The PDK used here is ASAP7 with modified .lib files: the timing, capacitance and power values were changed, while the .lef, .gds and wire RC files are unchanged. All results below are for the modified .lib, and differ from what the original PDK gives.

===== config.mk =====
export PLATFORM = asap7
export DESIGN_NAME = utf8_decode_seq
export DESIGN_NICKNAME = d
export VERILOG_FILES = /design/src/rtl/utf8_pkg.sv /design/src/rtl/utf8_strobe_gen.sv /design/src/rtl/utf8_decode_seq.sv
export SDC_FILE = /design/constraint.sdc
export NUM_CORES = 1
export LEC_CHECK = 0
export ABC_AREA = 0
export BUFFER_PORTS_ARGS = -buffer_cell BUFx2_ASAP7_75t_R
export CORE_MARGIN = 1.5
export CORE_UTILIZATION = 34
export CORNER = TC
export CTS_CLUSTER_SIZE = 24
export DETAILED_ROUTE_END_ITERATION = 16
export GPL_TIMING_DRIVEN = 0
export PLACE_DENSITY_LB_ADDON = 0.3
export SLEW_MARGIN = 20
export SYNTH_ARGS = -nofsm -noshare
export SYNTH_HDL_FRONTEND = slang
export SYNTH_SLANG_ARGS = --single-unit
export TC_NLDM_LIB_FILES = /design/modified/asap7sc7p5t_AO_RVT_TT_nldm_211120.lib /design/modified/asap7sc7p5t_INVBUF_RVT_TT_nldm_220122.lib /design/modified/asap7sc7p5t_OA_RVT_TT_nldm_211120.lib /design/modified/asap7sc7p5t_SIMPLE_RVT_TT_nldm_211120.lib /design/modified/asap7sc7p5t_SEQ_RVT_TT_nldm_220123.lib

===== constraint.sdc =====
# times in ps, capacitances in fF
create_clock -name clk -period 310 [get_ports clk]
set_clock_uncertainty 10 [all_clocks]
set_input_delay 0 -clock clk [delete_from_list [all_inputs] [get_ports clk]]
set_output_delay 0 -clock clk [all_outputs]
set_load 1 [all_outputs]

===== src/rtl/utf8_pkg.sv =====
// utf8_pkg: shared types and constants for the UTF-8 decode sequencer
package utf8_pkg;
    typedef enum logic [2:0] {CLR, FEED, CHECK, READ, OUT} state_t;
    localparam int FLAG_NONUNI   = 0;
    localparam int FLAG_OVERLONG = 1;
    localparam int FLAG_INVALID  = 2;
    localparam int FLAG_RETRY    = 3;
    localparam int FLAG_TRUNC    = 4;
    localparam logic STROBE_IDLE = 1'b1;
    localparam int READ_COUNT    = 4;
endpackage


===== src/rtl/utf8_strobe_gen.sv =====
// utf8_strobe_gen: one registered active-low strobe pulse followed by one settle cycle
// Ports: fire (request, honoured when idle or done), strobe_n (to converter),
//        idle (no pulse in flight), done (settle cycle; converter status is valid now)
// RST_VAL is the strobe level held while rst=1.
module utf8_strobe_gen
    import utf8_pkg::*;
#(
    parameter logic RST_VAL = STROBE_IDLE
) (
    input  logic clk,
    input  logic rst,
    input  logic fire,
    output logic strobe_n,
    output logic idle,
    output logic done
);
    logic [1:0] phase_q, phase_d;
    logic       strobe_q, strobe_d;

    always_comb begin
        phase_d  = fire ? 2'd1 : (phase_q == 2'd1 ? 2'd2 : 2'd0);
        strobe_d = fire ? ~STROBE_IDLE : STROBE_IDLE;
    end

    always_ff @(posedge clk) begin
        if (rst) begin
            phase_q  <= 2'd0;
            strobe_q <= RST_VAL;
        end else begin
            phase_q  <= phase_d;
            strobe_q <= strobe_d;
        end
    end

    assign strobe_n = strobe_q;
    assign idle     = phase_q == 2'd0;
    assign done     = phase_q == 2'd2;
endmodule


===== src/rtl/utf8_decode_seq.sv =====
// utf8_decode_seq: feeds UTF-8 bytes to an external converter core and returns its result
// Build option: UTF8_SEQ_TRUNC_FLUSH_EN -- s_last on an incomplete sequence flushes it with trunc=1
// Ports: s_valid/s_data/s_last in, s_ready pulses once per committed byte;
//        m_valid/m_data/m_flags out ({trunc, retry, invalid, overlong, nonuni}), m_ready in;
//        core_* : converter data/strobes (active-low) and status; core_rst_out is reserved (always high)
module utf8_decode_seq
    import utf8_pkg::*;
(
    input  logic        clk,
    input  logic        rst,
    input  logic        s_valid,
    input  logic [7:0]  s_data,
    input  logic        s_last,
    output logic        s_ready,
    output logic        m_valid,
    output logic [31:0] m_data,
    output logic [4:0]  m_flags,
    input  logic        m_ready,
    output logic [7:0]  core_din,
    output logic        core_bin,
    output logic        core_cout,
    output logic        core_rst_in,
    output logic        core_rst_out,
    input  logic [7:0]  core_dout,
    input  logic        core_ready,
    input  logic        core_retry,
    input  logic        core_invalid,
    input  logic        core_overlong,
    input  logic        core_nonuni
);
    state_t      state_q, state_d;
    logic [7:0]  hold_q, hold_d;
    logic        refeed_q, refeed_d;
    logic        trunc_q, trunc_d;
    logic        s_ready_q, s_ready_d;
    logic [31:0] m_data_q, m_data_d;
    logic [4:0]  m_flags_q, m_flags_d;
    logic [1:0]  cnt_q, cnt_d;
    logic        fire_bin, fire_cout, fire_rst;
    logic        bin_idle, bin_done, cout_idle, cout_done, rst_idle, rst_done;
`ifdef UTF8_SEQ_TRUNC_FLUSH_EN
    logic        last_q, last_d;
`else
    logic        unused_last;
    assign unused_last = s_last;
`endif

    utf8_strobe_gen #(.RST_VAL(STROBE_IDLE)) u_bin (
        .clk(clk), .rst(rst), .fire(fire_bin), .strobe_n(core_bin), .idle(bin_idle), .done(bin_done)
    );
    utf8_strobe_gen #(.RST_VAL(STROBE_IDLE)) u_cout (
        .clk(clk), .rst(rst), .fire(fire_cout), .strobe_n(core_cout), .idle(cout_idle), .done(cout_done)
    );
    // converter is held in reset while rst=1, so this strobe resets low
    utf8_strobe_gen #(.RST_VAL(~STROBE_IDLE)) u_rst (
        .clk(clk), .rst(rst), .fire(fire_rst), .strobe_n(core_rst_in), .idle(rst_idle), .done(rst_done)
    );

    always_comb begin
        state_d   = state_q;
        hold_d    = hold_q;
        refeed_d  = refeed_q;
        trunc_d   = trunc_q;
        s_ready_d = 1'b0;
        m_data_d  = m_data_q;
        m_flags_d = m_flags_q;
        cnt_d     = cnt_q;
        fire_bin  = 1'b0;
        fire_cout = 1'b0;
        fire_rst  = 1'b0;
`ifdef UTF8_SEQ_TRUNC_FLUSH_EN
        last_d    = last_q;
`endif
        case (state_q)
            CLR: begin
                fire_rst = rst_idle;
                trunc_d  = 1'b0;
                if (rst_done) state_d = FEED;
            end
            FEED: begin
                // a byte the converter asked to retry is replayed from hold_q, ignoring s_valid
                if (bin_idle && (refeed_q || s_valid)) begin
                    fire_bin = 1'b1;
                    refeed_d = 1'b0;
                    hold_d   = refeed_q ? hold_q : s_data;
`ifdef UTF8_SEQ_TRUNC_FLUSH_EN
                    last_d   = refeed_q ? last_q : s_last;
`endif
                end
                // s_ready is registered here so it is high during CHECK, before FEED looks at s_valid again
                if (bin_done) begin
                    s_ready_d = ~core_retry;
                    state_d   = CHECK;
                end
            end
            CHECK: begin
                cnt_d = 2'd0;
                if (core_retry) begin
                    refeed_d = 1'b1;
                    state_d  = READ;
                end else if (core_ready) state_d = READ;
`ifdef UTF8_SEQ_TRUNC_FLUSH_EN
                else if (last_q) begin
                    trunc_d = 1'b1;
                    state_d = READ;
                end
`endif
                else state_d = FEED;
            end
            READ: begin
                // next read pulse fires in the settle cycle of the previous one
                fire_cout = cout_idle || (cout_done && cnt_q != 2'(READ_COUNT - 1));
                if (cout_done) begin
                    m_data_d = {m_data_q[23:0], core_dout};
                    cnt_d    = cnt_q + 2'd1;
                    if (cnt_q == 2'(READ_COUNT - 1)) begin
                        state_d                  = OUT;
                        m_flags_d[FLAG_TRUNC]    = trunc_q;
                        m_flags_d[FLAG_RETRY]    = core_retry;
                        m_flags_d[FLAG_INVALID]  = core_invalid;
                        m_flags_d[FLAG_OVERLONG] = core_overlong;
                        m_flags_d[FLAG_NONUNI]   = core_nonuni;
                    end
                end
            end
            OUT: if (m_ready) state_d = CLR;
            default: state_d = CLR;
        endcase
    end

    always_ff @(posedge clk) begin
        if (rst) begin
            state_q   <= CLR;
            hold_q    <= 8'd0;
            refeed_q  <= 1'b0;
            trunc_q   <= 1'b0;
            s_ready_q <= 1'b0;
            m_data_q  <= 32'd0;
            m_flags_q <= 5'd0;
            cnt_q     <= 2'd0;
`ifdef UTF8_SEQ_TRUNC_FLUSH_EN
            last_q    <= 1'b0;
`endif
        end else begin
            state_q   <= state_d;
            hold_q    <= hold_d;
            refeed_q  <= refeed_d;
            trunc_q   <= trunc_d;
            s_ready_q <= s_ready_d;
            m_data_q  <= m_data_d;
            m_flags_q <= m_flags_d;
            cnt_q     <= cnt_d;
`ifdef UTF8_SEQ_TRUNC_FLUSH_EN
            last_q    <= last_d;
`endif
        end
    end

    assign s_ready      = s_ready_q;
    assign m_valid      = state_q == OUT;
    assign m_data       = m_data_q;
    assign m_flags      = m_flags_q;
    assign core_din     = hold_q;
    assign core_rst_out = STROBE_IDLE;
endmodule

===== asap7_excerpts/config.mk =====
# Some lines of asap7/config.mk
# A value set with ?= is a default, which the design's own settings replace.
export DONT_USE_CELLS          = *x1p*_ASAP7* *xp*_ASAP7*
export DONT_USE_CELLS          += SDF* ICG*
export IO_PLACER_H             ?= M4
export IO_PLACER_V             ?= M5
export MIN_ROUTING_LAYER       ?= M2
export MIN_CLK_ROUTING_LAYER   ?= M4
export MAX_ROUTING_LAYER       ?= M7

===== asap7_excerpts/tech.lef =====
# Some lines of asap7/lef/asap7_tech_1x_201209.lef
LAYER M1
  TYPE ROUTING ;
  DIRECTION VERTICAL ;
  PITCH 0.036 ;
  WIDTH 0.018 ;
END M1
LAYER M2
  TYPE ROUTING ;
  DIRECTION HORIZONTAL ;
  WIDTH 0.018 ;
  PITCH 0.045 0.036 ;
END M2
LAYER M3
  TYPE ROUTING ;
  DIRECTION VERTICAL ;
  PITCH 0.036 ;
  WIDTH 0.018 ;
END M3
LAYER M4
  TYPE ROUTING ;
  DIRECTION HORIZONTAL ;
  PITCH 0.048 ;
  WIDTH 0.024 ;
END M4
LAYER M5
  TYPE ROUTING ;
  DIRECTION VERTICAL ;
  PITCH 0.048 ;
  WIDTH 0.024 ;
END M5
LAYER M6
  TYPE ROUTING ;
  DIRECTION HORIZONTAL ;
  PITCH 0.064 ;
  WIDTH 0.032 ;
END M6
LAYER M7
  TYPE ROUTING ;
  DIRECTION VERTICAL ;
  PITCH 0.064 ;
  WIDTH 0.032 ;
  TYPE ROUTING ;
  DIRECTION VERTICAL ;
END M7
# Some lines of asap7/lef/asap7sc7p5t_28_R_1x_220121a.lef
SITE asap7sc7p5t
  CLASS CORE ;
  SIZE 0.054 BY 0.270 ;
END asap7sc7p5t

===== asap7_excerpts/setRC.tcl =====
# Some lines of asap7/setRC.tcl
# kohm/um and fF/um, for estimates until the routed wires are extracted.
set_layer_rc -layer M2 -resistance 4.62311E-02 -capacitance 1.84542E-01
set_layer_rc -layer M3 -resistance 3.63251E-02 -capacitance 1.53955E-01
set_layer_rc -layer M4 -resistance 2.03083E-02 -capacitance 1.89434E-01
set_layer_rc -layer M5 -resistance 1.93005E-02 -capacitance 1.71593E-01
set_layer_rc -layer M6 -resistance 1.18619E-02 -capacitance 1.76146E-01
set_layer_rc -layer M7 -resistance 1.25311E-02 -capacitance 1.47030E-01
set_wire_rc -signal -resistance 3.23151E-02 -capacitance 1.73323E-01
set_wire_rc -clock -resistance 5.13971E-02 -capacitance 1.44549E-01

===== asap7_excerpts/modified/cells.lib =====
/* modified .lib (not the original values) */
/* An excerpt, not the whole library; the values are the modified ones that the flow read. It holds,
   for a selection of cell families, the type with the most total area after synthesis of run 1.
   Some cells of the worst setup path after layout of run 1 are included. Some of that path's arcs
   have their delay table, with only the index points near the path's slews and loads. The other
   tables are samples, cut to their first index points. All files have the units and conditions of
   the first. Other cells, attributes and tables are omitted. */
/* /design/modified/asap7sc7p5t_AO_RVT_TT_nldm_211120.lib (modified) */
library (asap7sc7p5t_AO_RVT_TT_nldm_211120) {
  delay_model : table_lookup;
  capacitive_load_unit (1,ff);
  leakage_power_unit : "1pW";
  time_unit : "1ps";
  voltage_unit : "1V";
  nom_voltage : 0.7;
  lu_table_template (delay_template_7x7_x1) {
    variable_1 : input_net_transition;
    variable_2 : total_output_net_capacitance;
  }
  cell (AO21x1_ASAP7_75t_R) {
    area : 0.08748;
    leakage_power () {
      value : 70.3731;
    }
    pin (Y) {
      direction : output;
      function : "(A1 * A2) + (B)";
      timing () {
        related_pin : "A1";
        timing_sense : positive_unate;
        timing_type : combinational;
        cell_rise (delay_template_7x7_x1) {
          index_1 ("5, 10");
          index_2 ("0.72, 1.44, 2.88");
          values ( \
            "24.0648, 28.788, 37.3708", \
            "25.6638, 30.3848, 38.9596" \
          );
        }
      }
    }
    pin (A1) {
      direction : input;
      capacitance : 0.66167;
    }
    pin (A2) {
      direction : input;
      capacitance : 0.678324;
    }
    pin (B) {
      direction : input;
      capacitance : 0.679177;
    }
  }
}
/* /design/modified/asap7sc7p5t_INVBUF_RVT_TT_nldm_220122.lib (modified) */
library (asap7sc7p5t_INVBUF_RVT_TT_nldm_211120) {
  lu_table_template (delay_template_7x7_x1) {
    variable_1 : input_net_transition;
    variable_2 : total_output_net_capacitance;
  }
  cell (BUFx2_ASAP7_75t_R) {
    area : 0.0729;
    leakage_power () {
      value : 81.8556;
    }
    pin (Y) {
      direction : output;
      function : "A";
    }
    pin (A) {
      direction : input;
      capacitance : 0.55565;
    }
  }
  cell (BUFx6f_ASAP7_75t_R) {
    area : 0.1458;
    pin (Y) {
      direction : output;
      function : "A";
      timing () {
        related_pin : "A";
        timing_sense : positive_unate;
        timing_type : combinational;
        cell_fall (delay_template_7x7_x1) {
          index_1 ("20, 40");
          index_2 ("5.76, 11.52");
          values ( \
            "27.7051, 32.1511", \
            "34.9307, 39.5312" \
          );
        }
      }
    }
    pin (A) {
      direction : input;
      capacitance : 1.25098;
    }
  }
  cell (INVx1_ASAP7_75t_R) {
    area : 0.04374;
    leakage_power () {
      value : 32.7416;
    }
    pin (Y) {
      direction : output;
      function : "!A";
      timing () {
        related_pin : "A";
        timing_sense : negative_unate;
        timing_type : combinational;
        cell_rise (delay_template_7x7_x1) {
          index_1 ("5, 10");
          index_2 ("0.72, 1.44");
          values ( \
            "12.0875, 17.2222", \
            "15.2239, 20.3278" \
          );
        }
      }
    }
    pin (A) {
      direction : input;
      capacitance : 0.905095;
    }
  }
}
/* /design/modified/asap7sc7p5t_OA_RVT_TT_nldm_211120.lib (modified) */
library (asap7sc7p5t_OA_RVT_TT_nldm_211120) {
  lu_table_template (delay_template_7x7_x1) {
    variable_1 : input_net_transition;
    variable_2 : total_output_net_capacitance;
  }
  power_lut_template (power_template_7x7_x1) {
    variable_1 : input_transition_time;
    variable_2 : total_output_net_capacitance;
  }
  cell (OA211x2_ASAP7_75t_R) {
    area : 0.11664;
    leakage_power () {
      value : 99.821;
    }
    pin (Y) {
      direction : output;
      function : "(A1 * B * C) + (A2 * B * C)";
      timing () {
        related_pin : "A2";
        timing_sense : positive_unate;
        timing_type : combinational;
        cell_rise (delay_template_7x7_x1) {
          index_1 ("40, 80, 160");
          index_2 ("1.44, 2.88, 5.76");
          values ( \
            "34.54, 38.5296, 45.2296", \
            "42.0722, 46.1933, 52.9975", \
            "52.1969, 56.459, 63.3416" \
          );
        }
      }
      internal_power () {
        related_pin : "C";
        when : "(!A1 * A2 * B)";
        rise_power (power_template_7x7_x1) {
          index_1 ("5, 10");
          index_2 ("1.44, 2.88, 5.76");
          values ( \
            "0.22259, 0.229902, 0.239243", \
            "0.220259, 0.227735, 0.237718" \
          );
        }
      }
    }
    pin (A1) {
      direction : input;
      capacitance : 0.668686;
    }
    pin (A2) {
      direction : input;
      capacitance : 0.708164;
    }
    pin (B) {
      direction : input;
      capacitance : 0.539522;
    }
    pin (C) {
      direction : input;
      capacitance : 0.554102;
    }
  }
}
/* /design/modified/asap7sc7p5t_SIMPLE_RVT_TT_nldm_211120.lib (modified) */
library (asap7sc7p5t_SIMPLE_RVT_TT_nldm_211120) {
  lu_table_template (delay_template_7x7_x1) {
    variable_1 : input_net_transition;
    variable_2 : total_output_net_capacitance;
  }
  power_lut_template (power_template_7x7_x1) {
    variable_1 : input_transition_time;
    variable_2 : total_output_net_capacitance;
  }
  cell (AND2x4_ASAP7_75t_R) {
    area : 0.1458;
    pin (Y) {
      direction : output;
      function : "(A * B)";
      timing () {
        related_pin : "B";
        timing_sense : positive_unate;
        timing_type : combinational;
        cell_fall (delay_template_7x7_x1) {
          index_1 ("10, 20");
          index_2 ("2.88, 5.76");
          values ( \
            "26.7372, 30.8448", \
            "31.6043, 35.7031" \
          );
        }
      }
    }
    pin (A) {
      direction : input;
      capacitance : 1.53423;
    }
    pin (B) {
      direction : input;
      capacitance : 1.47963;
    }
  }
  cell (AND3x1_ASAP7_75t_R) {
    area : 0.08748;
    leakage_power () {
      value : 119.904;
    }
    pin (Y) {
      direction : output;
      function : "(A * B * C)";
    }
    pin (A) {
      direction : input;
      capacitance : 0.884633;
    }
    pin (B) {
      direction : input;
      capacitance : 0.829523;
    }
    pin (C) {
      direction : input;
      capacitance : 0.828435;
    }
  }
  cell (AND3x4_ASAP7_75t_R) {
    area : 0.20412;
    pin (Y) {
      direction : output;
      function : "(A * B * C)";
      timing () {
        related_pin : "C";
        timing_sense : positive_unate;
        timing_type : combinational;
        cell_fall (delay_template_7x7_x1) {
          index_1 ("5, 10, 20");
          index_2 ("2.88, 5.76, 11.52");
          values ( \
            "36.8378, 41.5462, 49.2453", \
            "39.0775, 43.787, 51.5242", \
            "43.8101, 48.5371, 56.2663" \
          );
        }
      }
    }
    pin (A) {
      direction : input;
      capacitance : 1.49237;
    }
    pin (B) {
      direction : input;
      capacitance : 1.42926;
    }
    pin (C) {
      direction : input;
      capacitance : 1.47719;
    }
  }
  cell (NAND2x1_ASAP7_75t_R) {
    area : 0.08748;
    leakage_power () {
      value : 71.1637;
    }
    pin (Y) {
      direction : output;
      function : "(!A) + (!B)";
    }
    pin (A) {
      direction : input;
      capacitance : 1.18822;
    }
    pin (B) {
      direction : input;
      capacitance : 1.1884;
    }
  }
  cell (NAND2x2_ASAP7_75t_R) {
    area : 0.1458;
    pin (Y) {
      direction : output;
      function : "(!A) + (!B)";
      timing () {
        related_pin : "A";
        timing_sense : negative_unate;
        timing_type : combinational;
        cell_rise (delay_template_7x7_x1) {
          index_1 ("10, 20, 40, 80");
          index_2 ("5.76, 11.52, 23.04");
          values ( \
            "25.6947, 39.8197, 67.9911", \
            "30.1792, 44.3384, 72.561", \
            "39.4659, 53.7741, 81.6266", \
            "53.9309, 71.7303, 100.524" \
          );
        }
      }
    }
    pin (A) {
      direction : input;
      capacitance : 2.30646;
    }
    pin (B) {
      direction : input;
      capacitance : 2.44742;
    }
  }
  cell (NOR2x1_ASAP7_75t_R) {
    area : 0.08748;
    leakage_power () {
      value : 89.4485;
    }
    pin (Y) {
      direction : output;
      function : "(!A * !B)";
      timing () {
        related_pin : "A";
        timing_sense : negative_unate;
        timing_type : combinational;
        cell_rise (delay_template_7x7_x1) {
          index_1 ("5, 10, 20");
          index_2 ("0.72, 1.44, 2.88");
          values ( \
            "12.06, 15.7057, 22.8878", \
            "14.0138, 17.6883, 24.9077", \
            "17.1159, 21.2047, 28.4629" \
          );
        }
      }
    }
    pin (A) {
      direction : input;
      capacitance : 1.27173;
    }
    pin (B) {
      direction : input;
      capacitance : 1.29182;
    }
  }
  cell (OR2x2_ASAP7_75t_R) {
    area : 0.08748;
    leakage_power () {
      value : 183.227;
    }
    pin (Y) {
      direction : output;
      function : "(A) + (B)";
      timing () {
        related_pin : "A";
        timing_sense : positive_unate;
        timing_type : combinational;
        cell_rise (delay_template_7x7_x1) {
          index_1 ("5, 10, 20");
          index_2 ("1.44, 2.88");
          values ( \
            "17.9425, 21.2142", \
            "19.6533, 22.9404", \
            "22.9188, 26.1636" \
          );
        }
      }
      internal_power () {
        related_pin : "B";
        rise_power (power_template_7x7_x1) {
          index_1 ("5, 10, 20");
          index_2 ("1.44, 2.88");
          values ( \
            "0.297918, 0.31311", \
            "0.291147, 0.306224", \
            "0.276594, 0.287368" \
          );
        }
      }
    }
    pin (A) {
      direction : input;
      capacitance : 0.755008;
    }
    pin (B) {
      direction : input;
      capacitance : 0.775938;
    }
  }
  cell (TIEHIx1_ASAP7_75t_R) {
    area : 0.04374;
    leakage_power () {
      value : 0.903138;
    }
    pin (H) {
      direction : output;
      function : "1";
    }
  }
}
/* /design/modified/asap7sc7p5t_SEQ_RVT_TT_nldm_220123.lib (modified) */
library (asap7sc7p5t_SEQ_RVT_TT_nldm_220123) {
  lu_table_template (delay_template_7x7) {
    variable_1 : input_net_transition;
    variable_2 : total_output_net_capacitance;
  }
  power_lut_template (passive_power_template_7x1) {
    variable_1 : input_transition_time;
  }
  cell (DFFHQNx1_ASAP7_75t_R) {
    area : 0.2916;
    leakage_power () {
      value : 266.495;
    }
    pin (QN) {
      direction : output;
      function : "IQN";
      timing () {
        related_pin : "CLK";
        timing_sense : non_unate;
        timing_type : rising_edge;
        cell_fall (delay_template_7x7) {
          index_1 ("40, 80, 160");
          index_2 ("0.72, 1.44");
          values ( \
            "70.0554, 76.5861", \
            "79.6903, 86.2567", \
            "92.776, 99.2991" \
          );
        }
      }
    }
    pin (CLK) {
      direction : input;
      capacitance : 0.569683;
      internal_power () {
        when : "(!D * !QN)";
        fall_power (passive_power_template_7x1) {
          index_1 ("5, 10");
          values ( \
            "0.539407, 0.536181" \
          );
        }
      }
    }
    pin (D) {
      direction : input;
      capacitance : 0.670586;
    }
    ff (IQN,IQNN) {
      clocked_on : "CLK";
      next_state : "!D";
    }
  }
}

(results with the modified .lib)
# ---- Use of the excerpt's cells after synthesis of run 1
# lib_cell n total_area_um2
set synth_cell_usage {}
lappend synth_cell_usage {DFFHQNx1 60 17.496}
lappend synth_cell_usage {OA211x2 49 5.715}
lappend synth_cell_usage {OR2x2 31 2.712}
lappend synth_cell_usage {INVx1 58 2.537}
lappend synth_cell_usage {AO21x1 11 0.962}
lappend synth_cell_usage {BUFx2 13 0.948}
lappend synth_cell_usage {AND3x1 9 0.787}
lappend synth_cell_usage {NAND2x1 7 0.612}
lappend synth_cell_usage {BUFx6f 3 0.437}
lappend synth_cell_usage {AND3x4 2 0.408}
lappend synth_cell_usage {NOR2x1 4 0.350}
lappend synth_cell_usage {AND2x4 1 0.146}
lappend synth_cell_usage {NAND2x2 1 0.146}
lappend synth_cell_usage {TIEHIx1 1 0.044}
lappend synth_cell_usage {{other types (17)} 29 2.931}
lappend synth_cell_usage {{all cells} 279 36.231}

# ---- Worst setup path after layout of run 1, arc by arc
# Extracted parasitics: loads include the wires, and delays are computed at the effective capacitance, not at the whole load.
dict set report layout_launch {
  path_type {reg2reg}
  launch_clk_at_ps 78.1
}
# lib_cell pins edge_in_out wire_delay_in_ps input_transition_ps output_load_fF arc_delay_ps t_out_ps
set layout_path_arcs {}
lappend layout_path_arcs {DFFHQNx1 {CLK -> QN} {rise -> fall} 0.0 41.3 1.38 76.3 154.4}
lappend layout_path_arcs {BUFx6f {A -> Y} {fall -> fall} 0.1 30.5 6.17 31.5 186.0}
lappend layout_path_arcs {AND2x4 {B -> Y} {fall -> fall} 0.8 15.1 2.75 29.0 215.8}
lappend layout_path_arcs {AND3x4 {C -> Y} {fall -> fall} 0.1 12.8 3.63 41.5 257.4}
lappend layout_path_arcs {AND3x4 {C -> Y} {fall -> fall} 0.3 18.0 6.27 47.8 305.5}
lappend layout_path_arcs {NAND2x2 {A -> Y} {fall -> rise} 1.5 27.2 7.14 36.7 343.8}
lappend layout_path_arcs {OA211x2 {A2 -> Y} {rise -> rise} 0.8 53.7 0.83 35.4 380.0}
dict set report layout_path_end {
  t_arrival_ps 380.0
  t_required_ps 363.4
  setup_slack_ps -16.6
}

(results with the modified .lib)
==> flow_metrics.env, run 1 <==
export IMPL_worst_slew_pin_transition_ps=96.9
export IMPL_initial_core_util=0.353
export IMPL_worstSetupStartpointType="register"
export IMPL_area_growth_synth_to_final_pct=45.6
export IMPL_crit_path_max_fanout=8
export IMPL_place_port_buffers=72
export IMPL_critPathMostFrequentCell="AND3x4"
export IMPL_globalRouteTotalUtil=0.0594
export IMPL_ys_seq_area_frac=0.483
export IMPL_tritoncts="done"
export IMPL_die_area_um2=177
export IMPL_htree_levels=3
export IMPL_post_place_ws_ps=-23.8
export IMPL_power_static_leakage_nw=47.0
export IMPL_grt_max_degree=11
export IMPL_final_setup_tns_ps=-273
export IMPL_period_needed_ps=327
export IMPL_worst_endpoint_arrival_ps=380
export IMPL_critical_path_required_ps=363
export IMPL_nets=485
export IMPL_die_y_um=13.3
export IMPL_layout_drive_gt1_share=0.653
export IMPL_cts_made_buffers=9
export IMPL_route_detailed_drc=0
export IMPL_synth_area_per_cell_um2=0.130
export IMPL_route_final_wire_length_um=852
export IMPL_slew_headroom=0.697
export IMPL_worstPathCellList="BUFx6f > AND2x4 > AND3x4 > AND3x4 > NAND2x2 > OA211x2"
export IMPL_ir_drop_mv=5.52
export IMPL_ys_warn_count=1
export IMPL_maxCapViolCount=0
export IMPL_core_rowCount=37
export IMPL_crit_slowest_cell="DFFHQNx1"
export IMPL_post_route_worst_setup_slack_ps=-16.6
export IMPL_achievable_frequency_mhz=3060
export IMPL_wl_per_instance_um=1.58
export IMPL_status="finished with violations"
export IMPL_grt_first_pass_wirelength_um=1340
export IMPL_number_of_buffers_between_clock_root_and_the_deepest_sink=2
export IMPL_cts_sinks=60
export IMPL_number_of_slew_limit_violations_in_the_final_report=0
export IMPL_netlist_area_um2=36.2
export IMPL_worst_hold_path_type="input port to register"
export IMPL_rsz_0062_raised_after_global_routing="yes"
export IMPL_worst_path_largest_cell_delay_ps=76
export IMPL_path_class="register to register"
export IMPL_first_pass_iters=4
export IMPL_netlist_instances=279
export IMPL_post_synth_top_area_fraction=0.483
export IMPL_final_period_utilization=1.05
export IMPL_final_setup_violation_count=41
export IMPL_critPathCaptureType="register"
export IMPL_worst_hold_slack_ps=11.0
export IMPL_power_per_cell_area_nw_per_um2=11900
export IMPL_core_area_um2=102
export IMPL_via_count=3060
export IMPL_fp_dieW_um=13.3
export IMPL_worst_path_dominant_cell_family="simple AND/OR/NAND/NOR gates"
export IMPL_io_pins=77
export IMPL_violations="setup timing"
export IMPL_number_of_flip_flops_and_latches_in_the_synthesized_netlist=60
export IMPL_instances_no_fill=538
export IMPL_timing_critical_path_buf_inv=1
export IMPL_ys_top_cells_by_area="DFFHQNx1 48%, OA211x2 16%, OR2x2 7.5%"
export IMPL_final_antenna_net_count=0
export IMPL_grt_overflow_total=0
export IMPL_finalCoreUtilization=0.515
export IMPL_first_global_vias=2906
export IMPL_cts_reportedPaths_clkPinSlew_ps=41
export IMPL_synth_cell_type_count=31
export IMPL_netlist_top_cell_by_area="DFFHQNx1"
export IMPL_initialDrtViolationCount=88
export IMPL_routed_via_density=5.69
export IMPL_antenna_diode_count=0
export IMPL_timing_final_hold_violations=0
export IMPL_root_buffer_cell="BUFx2"
export IMPL_clk_latency_ps=79
export IMPL_dp_cells=425
export IMPL_postSynthNetCount=305
export IMPL_place_congestion=0.513
export IMPL_dp_hpwl_um=568
where the power goes:
group	internal (W)	switching (W)	total, W
Clock	0.000107	0.0000979	0.000204
Combinational	0.000110	0.0000655	0.000176
Sequential	0.000239	0.00000853	0.000247
area by class of cell:
class | instances | area [µm²]
clock buffer | 11 | 1.08
multi-input combinational | 137 | 14.4
tie | 2 | 0.0875
timing repair buffer | 170 | 12.7
sequential | 60 | 17.5
inverter | 61 | 2.80
tap | 74 | 2.16
fill | 540 | 49.7
buffer | 18 | 1.78
clock inverter | 5 | 0.292
worst paths after layout:
| path | cells after the start | to | slack, ps | from |
|---|---|---|---|---|
| setup / recovery | 6 | core_din[4] | -17 | state_q[2] |
| setup reg to reg | 6 | core_din[4] | -17 | state_q[2] |
| hold reg to reg | 1 | u_rst.phase_q[0] | 78 | u_rst.phase_q[1] |
| hold / removal | 6 | state_q[2] | 11 | m_ready |
per-stage QoR:
stage / total power (W) / instance area, µm²
2_1_floorplan: 0.000354 / 36.4
3_3_place_gp: 0.000385 / 43.8
3_5_place_dp: 0.000386 / 43.8
4_1_cts: 0.000626 / 52.6
5_1_grt: 0.000645 / 52.8
6_report: 0.000628 / 52.8
cells by family (layout without fill, tap and decap cells):
group                  after synthesis  after routing  share of synthesized area
AOI/OAI and AO/OA                   68             68                      0.212
buffers and inverters               81            265                      0.123
DFF                                 60             60                      0.483
other                                2              2                    0.00241
and+or+nand+nor                     68             69                      0.179
cell usage in the layout (no fill, tap or decap), types with 2 or more instances in the layout:
| cell | instances |
|---|---|
| BUFx6f | 6 |
| BUFx4f | 2 |
| INVx2 | 7 |
| AOI21x1 | 2 |
| NOR2x1 | 4 |
| AND3x1 | 9 |
| DFFHQNx1 | 60 |
| OA21x2 | 2 |
| BUFx2 | 173 |
| AO21x1 | 11 |
| AND3x4 | 3 |
| AND2x2 | 4 |
| OR2x2 | 31 |
| INVx1 | 57 |
| BUFx3 | 16 |
| OA211x2 | 49 |
| NAND2x1 | 7 |
| AND4x1 | 3 |
| AOI211x1 | 2 |
worst min-delay path: cells and delay by family:
| family | cells | cell delay, ps |
|---|---|---|
| AND/OR/NAND/NOR | 1 | 28 |
| AO/OA/AOI/OAI | 1 | 30 |
| buffers and inverters | 4 | 66 |
layer usage:
layer	vias to the layer above	routed length (µm)	track usage
M1	1264	-	-
M2	1586	321	0.116
M3	150	416	0.120
M4	60	60	0.0242
M5	0	53	0.0303
M6	0	0	0
M7	-	0	0
synthesized netlist by cell type (all sizes together):
master and n:
NOR3 1, AOI21 2, BUF 20, OR3 2, AND3 12, OR5 1, OR2 31, TIEHI 1
AO32 1, OA211 49, AOI211 2, NOR2 4, DFFHQN 60, OR4 1, AO21 12, TIELO 1
INV 61, OA21 2, AND2 5, AND4 3, NAND2 8
state kept, by name, indices dropped and copies added (netlist names):
signal,cells
state_q,3
u_rst.strobe_n,1
core_din,8
m_flags,4
u_rst.phase_q,2
u_cout.phase_q,2
refeed_q,1
u_bin.strobe_n,1
u_cout.strobe_n,1
u_bin.phase_q,2
m_data,32
cnt_q,2
s_ready,1
timing repair:
action                                 4_1_cts  5_1_grt
setup endpoints to repair                   48       47
setup buffers                               13        3
hold buffers                                81        1
endpoints found under the hold margin       29        1
pin swaps                                   12        7
cloned                                       1        0
resized for setup                           11        0
(Power assumes the default switching activity.)
==> run 2, diff against run 1 <==
--- a/config.mk
+++ b/config.mk
@@ -16,2 +16,3 @@
 export PLACE_DENSITY_LB_ADDON = 0.3
+export SETUP_SLACK_MARGIN = 2.0
 export SLEW_MARGIN = 20
==> constraint.sdc (replaced) <==
# times in ps, capacitances in fF
create_clock -name clk -period 310 [get_ports clk]
set_clock_uncertainty 10 [all_clocks]
set_input_delay 46.5 -clock clk [delete_from_list [all_inputs] [get_ports clk]]
set_output_delay 46.5 -clock clk [all_outputs]
set_load 1 [all_outputs]
(results with the modified .lib)
==> flow_metrics.env, run 2 (synthesized netlist as in run 1, its figures left out) <==
export IMPL_status="finished with violations"
export IMPL_violations="setup timing"
export IMPL_wl_per_instance_um=1.63
export IMPL_dp_hpwl_um=568
export IMPL_regToRegStartpoint="state_q[2]"
export IMPL_worst_path_dominant_cell_family="simple AND/OR/NAND/NOR gates"
export IMPL_core_rowCount=37
export IMPL_fp_dieW_um=13.3
export IMPL_cts_reportedPaths_clkPinSlew_ps=42
export IMPL_layout_drive_gt1_share=0.620
export IMPL_io_pins=77
export IMPL_antenna_diode_count=0
export IMPL_final_setup_violation_count=23
export IMPL_power_static_leakage_nw=47.3
export IMPL_cts_sinks=60
export IMPL_dp_cells=425
export IMPL_final_period_utilization=1.06
export IMPL_ir_drop_mv=5.49
export IMPL_die_y_um=13.3
export IMPL_finalInstanceArea_um2=50.4
export IMPL_grt_first_pass_wirelength_um=1250
export IMPL_worst_path_largest_cell_delay_ps=76
export IMPL_rr_endpoint="state_q[1]"
export IMPL_initialDrtViolationCount=85
export IMPL_path_class="register to register"
export IMPL_period_needed_ps=328
export IMPL_number_of_slew_limit_violations_in_the_final_report=0
export IMPL_timing_final_hold_violations=0
export IMPL_clk_latency_ps=79
export IMPL_largest_register_ff_count=32
export IMPL_via_count=2851
export IMPL_worst_hold_path_type="input port to register"
export IMPL_critPathCaptureType="register"
export IMPL_nets=439
export IMPL_area_growth_synth_to_final_pct=39.1
export IMPL_grt_overflow_total=0
export IMPL_routed_via_density=5.79
export IMPL_route_final_wire_length_um=804
export IMPL_maxCapViolCount=0
export IMPL_globalRouteTotalUtil=0.0556
export IMPL_termination_of_the_worst_setup_path="state_q[1]"
export IMPL_placed_cell_area_um2=43.8
export IMPL_critical_path_required_ps=368
export IMPL_place_port_buffers=72
export IMPL_power_per_cell_area_nw_per_um2=12100
export IMPL_worstPathCellList="BUFx6f > BUFx3 > AND3x4 > AOI211x1 > AND4x1 > AO21x2"
export IMPL_route_detailed_drc=0
export IMPL_crit_path_max_fanout=5
export IMPL_die_area_um2=177
export IMPL_final_setup_tns_ps=-234
export IMPL_start_point_of_the_critical_path="state_q[2]"
export IMPL_timing_critical_path_buf_inv=2
export IMPL_final_antenna_net_count=0
export IMPL_achievable_frequency_mhz=3040
export IMPL_reg2reg_setup_slack_ps=-18
export IMPL_worstSetupStartpointType="register"
export IMPL_number_of_buffers_between_clock_root_and_the_deepest_sink=2
export IMPL_worst_endpoint_arrival_ps=387
export IMPL_first_global_vias=2632
export IMPL_cts_made_buffers=9
export IMPL_finalCoreUtilization=0.492
export IMPL_place_congestion=0.513
export IMPL_root_buffer_cell="BUFx2"
export IMPL_slew_headroom=0.654
export IMPL_rsz_0062_raised_after_global_routing="yes"
export IMPL_reg2reg_depth=6
export IMPL_tritoncts="done"
export IMPL_most_used_cells_in_the_layout_excluding_fill_and_tap_cells="125 x BUFx2, 60 x DFFHQNx1, 57 x INVx1, 49 x OA211x2, 31 x OR2x2"
export IMPL_first_pass_iters=3
export IMPL_worst_slew_pin_transition_ps=111
export IMPL_grt_max_degree=11
export IMPL_htree_levels=3
export IMPL_initial_core_util=0.353
export IMPL_instances_no_fill=492
export IMPL_timing_critical_path_depth=6
export IMPL_final_common_cell="BUFx2"
export IMPL_post_route_worst_setup_slack_ps=-18.4
export IMPL_core_area_um2=102
export IMPL_crit_slowest_cell="DFFHQNx1"
-- run 2: cell types whose count changed in the layout (fill, tap and decap cells not counted) --
cell,delta
AND2x2,-1
AND2x4,+1
BUFx12f,+4
BUFx2,-48
BUFx3,-3
BUFx4f,-1
BUFx6f,+2
NAND2x1,-1
NAND2x2,+1
NOR2x1,-1
NOR2x2,+1
-- run 2: layer usage --
layer  global-route usage  wire length [µm]
M7                      0                 0
M5                 0.0305                54
M6                      0                 0
M4                 0.0237                58
M2                  0.110               306
M3                  0.109               384
-- run 2: tightest hold or removal path, delay by kind of cell --
| kind | cells | cell delay [ps] |
|---|---|---|
| AOI/OAI and AO/OA | 1 | 32 |
| buffers and inverters | 2 | 45 |
-- run 2: how the worst min path moves through the flow --
stage                      start           to  slack [ps]  cells after the start
finish                core_retry   m_flags[3]          12                      3
global route          core_retry   m_flags[3]           3                      3
CTS                 core_dout[3]    m_data[3]         0.1                      3
detailed placement     s_data[1]  core_din[1]          73                      2
global placement       s_data[4]  core_din[4]          73                      2
floorplan              s_data[0]  core_din[0]          53                      1
-- run 2: repair_timing --
| item | in CTS | in global routing |
|---|---|---|
| gates cloned | 2 | 0 |
| setup buffers | 13 | 2 |
| pin swaps | 9 | 7 |
| endpoints found under the setup margin | 49 | 44 |
| hold buffers | 29 | 6 |
| gates resized for setup | 21 | 7 |
| hold endpoints to repair | 20 | 5 |
-- run 2: metrics by stage --
step	setup slack, ps	hold slack (ps)	power [W]
6_report	-18.4	11.8	0.000612
5_1_grt	-24.2	2.88	0.000629
4_1_cts	-16.7	0.131	0.000607
3_5_place_dp	-23.8	73.1	0.000386
3_3_place_gp	-22.4	72.8	0.000385
2_1_floorplan	-10.2	53.2	0.000354
-- run 2: area by class of cell --
| class | instances | area, µm² |
|---|---|---|
| Fill cell | 558 | 52.1 |
| Clock inverter | 5 | 0.292 |
| Tie cell | 2 | 0.0875 |
| Timing Repair Buffer | 123 | 9.80 |
| Clock buffer | 11 | 1.08 |
| Tap cell | 74 | 2.16 |
| Multi-Input combinational cell | 137 | 14.6 |
| Buffer | 19 | 2.13 |
| Sequential cell | 60 | 17.5 |
| Inverter | 61 | 2.80 |
-- run 2: report_power, final --
group          internal (W)  total, W  leakage, nW  switching, W
clock network      0.000107  0.000205        0.911     0.0000987
registers          0.000239  0.000248         15.3    0.00000869
logic             0.0000955  0.000159         31.1     0.0000631
total              0.000441  0.000612         47.3      0.000171
==> run 3, diff against run 2 <==
- BUFFER_PORTS_ARGS: -buffer_cell BUFx2_ASAP7_75t_R -> not set
- CELL_PAD_IN_SITES_DETAIL_PLACEMENT: not set -> 0
- CELL_PAD_IN_SITES_GLOBAL_PLACEMENT: not set -> 2
- DONT_BUFFER_PORTS: not set -> 1
(results with the modified .lib)
==> flow_metrics.env, run 3 (synthesized netlist as in run 1, its figures left out) <==
export IMPL_critPathMostFrequentCell="BUFx6f"
export IMPL_post_route_worst_setup_slack_ps=-13.9
export IMPL_crit_path_max_fanout=6
export IMPL_number_of_slew_limit_violations_in_the_final_report=0
export IMPL_core_area_um2=102
export IMPL_comb_power_share=0.252
export IMPL_final_setup_violation_count=47
export IMPL_core_rowCount=37
export IMPL_initialDrtViolationCount=47
export IMPL_routedLengthm2_um=317
export IMPL_place_congestion=0.514
export IMPL_worst_path_largest_cell_delay_ps=76
export IMPL_die_y_um=13.3
export IMPL_cts_sinks=60
export IMPL_largest_register_ff_count=32
export IMPL_via_count=2696
export IMPL_final_setup_tns_ps=-338
export IMPL_worst_slew_pin_transition_ps=97.3
export IMPL_slew_headroom=0.696
export IMPL_power_sequential_fraction=0.427
export IMPL_power_static_leakage_nw=42.1
export IMPL_grt_first_pass_wirelength_um=1240
export IMPL_worst_hold_path_type="input port to register"
export IMPL_worstPathCellList="BUFx6f > BUFx3 > AND3x4 > BUFx6f > AND2x4 > AND4x1 > OA21x2"
export IMPL_route_final_wire_length_um=815
export IMPL_route_detailed_drc=0
export IMPL_routed_via_density=6.06
export IMPL_antenna_diode_count=0
export IMPL_wl_per_instance_um=1.83
export IMPL_area_growth_synth_to_final_pct=27.4
export IMPL_power_per_cell_area_nw_per_um2=12600
export IMPL_first_pass_iters=3
export IMPL_critical_path_required_ps=368
export IMPL_layout_drive_gt1_share=0.569
export IMPL_m3_length_um=360
export IMPL_fp_dieW_um=13.3
export IMPL_worstSetupStartpointType="register"
export IMPL_first_global_vias=2404
export IMPL_io_pins=77
export IMPL_path_class="register to register"
export IMPL_grt_overflow_total=0
export IMPL_cts_reportedPaths_clkPinSlew_ps=43
export IMPL_crit_slowest_cell="DFFHQNx1"
export IMPL_achievable_frequency_mhz=3090
export IMPL_worst_endpoint_arrival_ps=382
export IMPL_root_buffer_cell="BUFx2"
export IMPL_maxCapViolCount=0
export IMPL_ir_drop_mv=3.59
export IMPL_dp_hpwl_um=548
export IMPL_status="finished with violations"
export IMPL_route_m4_wl_um=79
export IMPL_timing_final_hold_violations=0
export IMPL_place_port_buffers=0
export IMPL_number_of_buffers_between_clock_root_and_the_deepest_sink=2
export IMPL_p_int_w=0.000413
export IMPL_htree_levels=3
export IMPL_violations="setup timing"
export IMPL_power_share_clock=0.321
export IMPL_worst_hold_slack_ps=9.48
export IMPL_cts_made_buffers=9
export IMPL_grt_max_degree=11
export IMPL_nets=392
export IMPL_final_common_cell="BUFx2"
export IMPL_die_area_um2=177
export IMPL_most_used_cells_in_the_layout_excluding_fill_and_tap_cells="76 x BUFx2, 60 x DFFHQNx1, 57 x INVx1, 49 x OA211x2, 31 x OR2x2"
export IMPL_switching_fraction=0.287
export IMPL_period_needed_ps=324
export IMPL_globalRouteTotalUtil=0.0556
export IMPL_clk_latency_ps=79
export IMPL_initial_core_util=0.353
export IMPL_final_period_utilization=1.04
export IMPL_tritoncts="done"
export IMPL_final_antenna_net_count=0
export IMPL_fill_cells=533
export IMPL_switchingPower_w=0.000166
export IMPL_rsz_0062_raised_after_global_routing="yes"
export IMPL_critPathCaptureType="register"
run 3: changes by cell type in the layout (fill, tap and decap cells not counted), sizes merged:
cell  delta
BUF     -46
INV      -1
run 3: power by group through the flow:
stage	registers (W)	logic [W]	clock network (W)
after detailed placement	0.000258	0.000105	0
after CTS	0.000247	0.000138	0.000189
after global placement	0.000258	0.000105	0
final	0.000247	0.000146	0.000186
after global routing	0.000248	0.000152	0.000197
after floorplan	0.000257	0.0000970	0
run 3: worst max-delay path: cells and delay by family (launching register included):
family	cells	cell delay, ps
buf+inv	3	79
compound gates	1	23
simple gates	3	124
flops	1	76
run 3: repair_timing:
action	CTS	global route
hold buffers	53	4
pin swaps	16	12
hold endpoints to repair	27	4
endpoints found under the setup margin	49	51
setup buffers	9	7
cloned	1	2
resized for setup	7	11
run 3: routing by layer:
metal / vias to the layer above / global-route usage / share of wire
M4: 55 / 0.0253 / 0.097
M5: 0 / 0.0337 / 0.071
M6: 0 / 0 / 0
M2: 1404 / 0.117 / 0.39
M3: 159 / 0.0994 / 0.44
M1: 1078 / - / -
M7: - / 0 / 0
run 3: metrics by stage:
stage,total power (W),setup WS (ps),instances,util,area (µm²)
after CTS,0.000574,-18.0,432,0.437,44.8
after floorplan,0.000354,-10.2,279,-,36.4
after global placement,0.000363,-25.5,353,0.377,38.6
after global routing,0.000597,-19.5,445,0.450,46.2
after detailed placement,0.000363,-24.9,353,0.377,38.6
final,0.000580,-13.9,445,0.450,46.2
run 3: cell type report:
| type | count | area (µm²) | share of cell area |
|---|---|---|---|
| Buffer | 20 | 2.07 | 0.0449 |
| Clock buffer | 12 | 0.991 | 0.0215 |
| Multi-Input combinational cell | 137 | 14.5 | 0.313 |
| Sequential cell | 60 | 17.5 | 0.379 |
| Clock inverter | 4 | 0.262 | 0.00569 |
| Tap cell | 74 | 2.16 | 0.0467 |
| Tie cell | 2 | 0.0875 | 0.00190 |
| Inverter | 61 | 2.78 | 0.0603 |
| Timing Repair Buffer | 75 | 5.85 | 0.127 |
run 3: path summary, 6_finish.rpt:
path,from,endpoint,slack [ps],cells after the start
worst min register to register,u_rst.phase_q[1],u_rst.strobe_n,74,1
worst max-delay path,state_q[2],cnt_q[1],-14,7
worst min-delay path,core_retry,m_flags[3],9,3
worst max register to register,state_q[2],cnt_q[1],-14,7
